`src/rtl/mips_pkg.sv`:
```
// Shared definitions for the pipeline datapath: ALU opcodes, register-number width
// and the operand-forwarding select encoding.
package mips_pkg;

  localparam int REG_AW = 5;
  localparam int ALU_CW = 3;

  localparam logic [ALU_CW-1:0] ALU_ADD = 3'b010;
  localparam logic [ALU_CW-1:0] ALU_SUB = 3'b110;
  localparam logic [ALU_CW-1:0] ALU_AND = 3'b000;
  localparam logic [ALU_CW-1:0] ALU_OR  = 3'b001;
  localparam logic [ALU_CW-1:0] ALU_SLT = 3'b111;

  typedef enum logic [1:0] {
    FWD_RF  = 2'd0,
    FWD_MEM = 2'd1,
    FWD_WB  = 2'd2
  } fwd_sel_t;

endpackage

```
`src/rtl/forward_unit.sv`:
```
// Combinational operand-forwarding select for the two EX source registers.
// EX/MEM is checked first so the youngest in-flight value wins; register 0 never forwards.
module forward_unit #(
  parameter int REG_AW = 5
) (
  input  logic [REG_AW-1:0] rs,
  input  logic [REG_AW-1:0] rt,
  input  logic              exmem_reg_write,
  input  logic [REG_AW-1:0] exmem_wa,
  input  logic              memwb_reg_write,
  input  logic [REG_AW-1:0] memwb_wa,
  output mips_pkg::fwd_sel_t fwd_a,
  output mips_pkg::fwd_sel_t fwd_b
);
  import mips_pkg::*;

  logic [REG_AW-1:0] src_reg [2];
  fwd_sel_t          sel     [2];

  assign src_reg[0] = rs;
  assign src_reg[1] = rt;

  for (genvar gi = 0; gi < 2; gi++) begin : g_src
    assign sel[gi] = (exmem_reg_write && (exmem_wa != '0) && (exmem_wa == src_reg[gi])) ? FWD_MEM :
                     (memwb_reg_write && (memwb_wa != '0) && (memwb_wa == src_reg[gi])) ? FWD_WB  :
                                                                                           FWD_RF;
  end

  assign fwd_a = sel[0];
  assign fwd_b = sel[1];

endmodule

```
`src/rtl/id_ex_stage.sv`:
```
// ID/EX pipeline register with load-use hazard detection and EX-side operand forwarding.
// Flush or hazard loads a bubble; forwarded operands are combinational after the register.
module id_ex_stage #(
  parameter int DATA_WIDTH = 32,
  parameter int REG_AW     = 5,
  parameter int ALU_CW     = 3
) (
  input  logic                  clk,
  input  logic                  rst,
  input  logic                  flush,
  input  logic                  id_valid,
  input  logic [REG_AW-1:0]     id_rs,
  input  logic [REG_AW-1:0]     id_rt,
  input  logic [REG_AW-1:0]     id_rd,
  input  logic                  id_uses_rt,
  input  logic [DATA_WIDTH-1:0] id_rd1,
  input  logic [DATA_WIDTH-1:0] id_rd2,
  input  logic [DATA_WIDTH-1:0] id_imm,
  input  logic [ALU_CW-1:0]     id_alu_ctrl,
  input  logic                  id_alu_src,
  input  logic                  id_reg_dst,
  input  logic                  id_reg_write,
  input  logic                  id_mem_read,
  input  logic                  id_mem_write,
  input  logic                  id_mem_to_reg,
  input  logic                  id_branch,
  input  logic                  exmem_reg_write,
  input  logic [REG_AW-1:0]     exmem_wa,
  input  logic [DATA_WIDTH-1:0] exmem_result,
  input  logic                  memwb_reg_write,
  input  logic [REG_AW-1:0]     memwb_wa,
  input  logic [DATA_WIDTH-1:0] memwb_result,
  output logic                  stall,
  output logic [DATA_WIDTH-1:0] alu_a,
  output logic [DATA_WIDTH-1:0] alu_b,
  output logic [ALU_CW-1:0]     alu_ctrl,
  output logic [DATA_WIDTH-1:0] store_data,
  output logic [REG_AW-1:0]     ex_wa,
  output logic                  ex_valid,
  output logic                  ex_reg_write,
  output logic                  ex_mem_read,
  output logic                  ex_mem_write,
  output logic                  ex_mem_to_reg,
  output logic                  ex_branch
);
  import mips_pkg::*;

  logic                  valid_q, valid_d;
  logic [REG_AW-1:0]     rs_q, rs_d, rt_q, rt_d, wa_q, wa_d;
  logic [DATA_WIDTH-1:0] rd1_q, rd1_d, rd2_q, rd2_d, imm_q, imm_d;
  logic [ALU_CW-1:0]     alu_ctrl_q, alu_ctrl_d;
  logic                  alu_src_q, alu_src_d;
  logic                  reg_write_q, reg_write_d, mem_read_q, mem_read_d;
  logic                  mem_write_q, mem_write_d, mem_to_reg_q, mem_to_reg_d;
  logic                  branch_q, branch_d;

  logic                  hazard;
  fwd_sel_t              fwd_a, fwd_b;
  logic [DATA_WIDTH-1:0] fwd_a_val, fwd_b_val;

  // The load's destination is only known once it sits in EX, so the stall is raised here.
  assign hazard = valid_q && mem_read_q && (wa_q != '0) && id_valid &&
                  ((wa_q == id_rs) || (id_uses_rt && (wa_q == id_rt)));
  assign stall  = hazard && !flush;

  always_comb begin
    valid_d      = id_valid;
    rs_d         = id_rs;
    rt_d         = id_rt;
    wa_d         = id_reg_dst ? id_rd : id_rt;
    rd1_d        = id_rd1;
    rd2_d        = id_rd2;
    imm_d        = id_imm;
    alu_ctrl_d   = id_alu_ctrl;
    alu_src_d    = id_alu_src;
    reg_write_d  = id_reg_write;
    mem_read_d   = id_mem_read;
    mem_write_d  = id_mem_write;
    mem_to_reg_d = id_mem_to_reg;
    branch_d     = id_branch;
    if (flush || hazard) begin
      valid_d      = 1'b0;
      rs_d         = '0;
      rt_d         = '0;
      wa_d         = '0;
      rd1_d        = '0;
      rd2_d        = '0;
      imm_d        = '0;
      alu_ctrl_d   = '0;
      alu_src_d    = 1'b0;
      reg_write_d  = 1'b0;
      mem_read_d   = 1'b0;
      mem_write_d  = 1'b0;
      mem_to_reg_d = 1'b0;
      branch_d     = 1'b0;
    end
  end

  always_ff @(posedge clk or posedge rst) begin
    if (rst) begin
      valid_q      <= 1'b0;
      rs_q         <= '0;
      rt_q         <= '0;
      wa_q         <= '0;
      rd1_q        <= '0;
      rd2_q        <= '0;
      imm_q        <= '0;
      alu_ctrl_q   <= '0;
      alu_src_q    <= 1'b0;
      reg_write_q  <= 1'b0;
      mem_read_q   <= 1'b0;
      mem_write_q  <= 1'b0;
      mem_to_reg_q <= 1'b0;
      branch_q     <= 1'b0;
    end else begin
      valid_q      <= valid_d;
      rs_q         <= rs_d;
      rt_q         <= rt_d;
      wa_q         <= wa_d;
      rd1_q        <= rd1_d;
      rd2_q        <= rd2_d;
      imm_q        <= imm_d;
      alu_ctrl_q   <= alu_ctrl_d;
      alu_src_q    <= alu_src_d;
      reg_write_q  <= reg_write_d;
      mem_read_q   <= mem_read_d;
      mem_write_q  <= mem_write_d;
      mem_to_reg_q <= mem_to_reg_d;
      branch_q     <= branch_d;
    end
  end

  forward_unit #(.REG_AW(REG_AW)) u_fwd (
    .rs              (rs_q),
    .rt              (rt_q),
    .exmem_reg_write (exmem_reg_write),
    .exmem_wa        (exmem_wa),
    .memwb_reg_write (memwb_reg_write),
    .memwb_wa        (memwb_wa),
    .fwd_a           (fwd_a),
    .fwd_b           (fwd_b)
  );

  always_comb begin
    fwd_a_val = rd1_q;
    fwd_b_val = rd2_q;
    case (fwd_a)
      FWD_MEM: fwd_a_val = exmem_result;
      FWD_WB:  fwd_a_val = memwb_result;
      default: fwd_a_val = rd1_q;
    endcase
    case (fwd_b)
      FWD_MEM: fwd_b_val = exmem_result;
      FWD_WB:  fwd_b_val = memwb_result;
      default: fwd_b_val = rd2_q;
    endcase
  end

  assign alu_a         = fwd_a_val;
  assign alu_b         = alu_src_q ? imm_q : fwd_b_val;
  assign store_data    = fwd_b_val;
  assign alu_ctrl      = alu_ctrl_q;
  assign ex_wa         = wa_q;
  assign ex_valid      = valid_q;
  assign ex_reg_write  = reg_write_q;
  assign ex_mem_read   = mem_read_q;
  assign ex_mem_write  = mem_write_q;
  assign ex_mem_to_reg = mem_to_reg_q;
  assign ex_branch     = branch_q;

endmodule
```
`config.mk`:
```
export PLATFORM = ihp-sg13g2
export DESIGN_NAME = id_ex_stage
export DESIGN_NICKNAME = d
export VERILOG_FILES = /design/src/rtl/mips_pkg.sv /design/src/rtl/forward_unit.sv /design/src/rtl/id_ex_stage.sv
export SDC_FILE = /design/constraint.sdc
export NUM_CORES = 1
export LEC_CHECK = 0
export BUFFER_PORTS_ARGS = -buffer_cell sg13g2_buf_2
export CAP_MARGIN = 0
export CELL_PAD_IN_SITES_DETAIL_PLACEMENT = 1
export CELL_PAD_IN_SITES_GLOBAL_PLACEMENT = 1
export CORE_UTILIZATION = 42
export CTS_CLUSTER_DIAMETER = 80
export DETAILED_ROUTE_END_ITERATION = 12
export HOLD_SLACK_MARGIN = 0.06
export PLACE_DENSITY_LB_ADDON = 0.1
export SLEW_MARGIN = 10
export SYNTH_ARGS = -nofsm -noshare
export SYNTH_HDL_FRONTEND = slang
export SYNTH_HIERARCHICAL = 1
export SYNTH_SLANG_ARGS = --single-unit
```
`constraint.sdc`:
```
create_clock -name clk -period 5.75 [get_ports clk]
set_input_delay 1.15 -clock clk [delete_from_list [all_inputs] [get_ports clk]]
set_output_delay 1.15 -clock clk [all_outputs]
set_load 0.01 [all_outputs]
```
==> impl_metrics.json <==
{
  "root_buffer": "buf_8",
  "io_pins": 313,
  "criticalPathCategory": "in -> out",
  "netSwitchingPower_uw": 474,
  "yosysSeqAreaShare_pct": 45.6,
  "top_regs": "imm_q x32, rd1_q x32, rd2_q x32",
  "relSlewSlack_pct": 69.8,
  "syn-cell-area_mm2": 0.0130,
  "drive_above_1_share_pct": 29.4,
  "cts_tree": "built",
  "combPwrFrac_pct": 10.0,
  "worstSetupStartpointType": "primary input",
  "clkTransAtPathRegs_ns": 0.02,
  "clkPwrFrac_pct": 44.3,
  "die_h_um": 211,
  "final_util_pct": 56.6,
  "dr.pass1.iters": 4,
  "dp_hpwl_um": 29600,
  "drcViolationCount": 0,
  "cp_num_buf_inv": 5,
  "postSynthAreaPerCell_um2": 15.6,
  "hold_depth": 3,
  "vias": 6640,
  "path_common_cell": "buf_2",
  "vias_per_cell": 5.36,
  "grt_pass1_vias": 7229,
  "gr-total-overflow": 0,
  "syn-instance-count": 831,
  "crit_slowest_cell": "nor4_1",
  "internal_power_uw": 2140,
  "synthToLayoutAreaGrowth_pct": 32.6,
  "routed_wirelength_um": 35600,
  "fmax_ghz": 0.216,
  "cp_cell_sequence": "buf_2, or4_1, o21ai_1, nor4_1, nor4_1, buf_2, buf_1, buf_1, mux2_1, nor2_1, a21oi_1, mux2_1, buf_2",
  "synth_nets": 1033,
  "grt_setup_unrepaired": "no",
  "postRouteAntennaNets": 0,
  "antenna_found_initial": 0,
  "hold_viol": 0,
  "final_max_slew_viol_count": 0,
  "holdCritPathClass": "reg -> reg",
  "wl_per_cell_um": 28.7,
  "cts_max_level": 5,
  "grt_start_max_net_pins": 17,
  "final_cell_area_mm2": 0.0172,
  "status": "finished with violations",
  "nets": 1436,
  "placed_area_mm2": 0.0157,
  "seqPwrFrac_pct": 45.7,
  "fanout_violations": 1,
  "cp_data_required_time_ns": 4.60,
  "wl_metal3_um": 15300,
  "period_share_pct": 80.3,
  "wl_metal4_um": 397,
  "r2r_cells": 9,
  "initial_core_util_pct": 42.7,
  "finalClockSkew_ns": 0.0205,
  "clock_sinks": 121,
  "postCtsSetupBuffers": 0,
  "synthTopCellsByArea": "dfrbpq_1 46%, mux2_1 13%, nor2_1 11%",
  "critPathMaxStageDelay_ns": 0.63,
  "cp.depth": 13,
  "core_mm2": 0.0305,
  "ys.flop_type": "dfrbpq_1",
  "yosysMostFrequentCell": "nor2_1",
  "power_density_mw_per_mm2": 152,
  "core.rowCount": 46,
  "cp_top_family": "simple AND/OR/NAND/NOR gates",
  "yosysUniqueCellTypes": 23,
  "port_buffers": 312,
  "drv_cap": 0,
  "synthDominantCellAreaShare_pct": 45.6,
  "ctsResizeCount": 0,
  "fin_crit_ns": 4.62,
  "yosysTopAreaCell": "dfrbpq_1",
  "dieArea_mm2": 0.0445,
  "endpoint_kind": "primary output",
  "violations": "max-fanout violations",
  "wl_metal2_um": 19900,
  "path_max_fanout": 8,
  "tap_cells": 0,
  "tightest_slew_ns": 0.756,
  "die_w_um": 211,
  "arrival_ns": 3.47,
  "diodes": 0,
  "top_layer": "Metal4",
  "grt_pass1_wl_um": 52800,
  "swShare_pct": 18.1,
  "total_leakage_power_uw": 0.820,
  "ir_worst_vdd_mv": 2.41,
  "synth_warnings": 4,
  "hold_buffers": 0,
  "ys_seq_elements": 121,
  "setup_violations": 0,
  "clock_latency_ns": 0.38,
  "grt_usage_pct": 10.6,
  "cts_buffers": 49,
  "cts_buffer_depth": 3,
  "tns_ns": 0,
  "routabilityCongestion": 0.588,
  "drtIter0Drc": 302,
  "synth_common_cells": "191 x nor2_1, 121 x dfrbpq_1, 118 x inv_1"
}
-- metal layers --
metal	track usage [%]	vias up
Metal1	-	3535
Metal2	27.0	3035
Metal3	16.6	70
Metal4	0	0
Metal5	0	-
-- placed cells by master (no fill, tap or decap) --
master      n
o21ai_1    66
mux2_1     96
nand2_1     2
nor2_1    191
buf_2     314
dfrbpq_1  121
buf_8      33
nand3_1     2
nor3_1      2
and2_1      1
inv_1     125
nor2b_1     1
a22oi_1     1
buf_16     16
buf_1      93
nor4_1      6
nand2b_1   65
nand4_1     3
a21oi_1    69
xnor2_1    17
nor4_2      1
xor2_1     13
or4_1       1
-- kinds of logic (layout without fill, tap and decap cells) --
| kind of cell | after synthesis | count (layout) | synth area share (%) |
|---|---|---|---|
| XOR/XNOR | 30 | 30 | 3.35 |
| AO/OA/AOI/OAI | 136 | 136 | 9.51 |
| flip-flops | 121 | 121 | 45.6 |
| multiplexers | 96 | 96 | 13.4 |
| buffers and inverters | 173 | 581 | 11.4 |
| AND/OR/NAND/NOR | 275 | 275 | 16.8 |
-- per-stage QoR --
| step | cells | setup WS, ns | power, uW | hold slack (ns) |
|---|---|---|---|---|
| floorplan | 831 | 2.19 | 1350 | 0.572 |
| global placement | 1183 | 1.17 | 1460 | 0.444 |
| detailed placement | 1183 | 1.07 | 1460 | 0.456 |
| CTS | 1239 | 1.05 | 2630 | 0.454 |
| global route | 1239 | 0.806 | 2700 | 0.495 |
| finish | 1239 | 1.13 | 2610 | 0.458 |
-- power by group through the flow --
stage / Sequential, uW / Combinational, uW / Clock [uW]
2_1_floorplan: 1200 / 144 / 0
3_3_place_gp: 1200 / 256 / 0
3_5_place_dp: 1200 / 261 / 0
4_1_cts: 1190 / 263 / 1170
5_1_grt: 1200 / 286 / 1220
6_report: 1190 / 261 / 1160
-- worst reg2reg max path, stage by stage, from the launching register on --
cell and delay, ns:
dfrbpq_1 0.22, xor2_1 0.13, nor4_2 0.17, a22oi_1 0.11, o21ai_1 0.16, buf_1 0.21, buf_1 0.21, buf_1 0.21
buf_1 0.21, nor2_1 0.08
-- final cells by class --
class / instances / area [um2]
Multi-Input combinational cell: 537 / 5590
Clock inverter: 7 / 38.1
Timing Repair Buffer: 407 / 3520
Clock buffer: 49 / 1500
Fill cell: 2129 / 13200
Sequential cell: 121 / 5930
Inverter: 118 / 642
-- final timing paths --
kind,from,endpoint,slack (ns)
min in group asynchronous,rst,imm_q[9],1.07
setup / recovery,exmem_wa[1],alu_b[15],1.13
hold / removal,ex_valid,ex_wa[2],0.46
hold reg to reg,ex_valid,ex_wa[2],0.46
max in group asynchronous,rst,imm_q[23],3.38
setup reg to reg,ex_wa[1],rd2_q[13],3.91
Note: power is estimated with default switching activity, not from simulation.
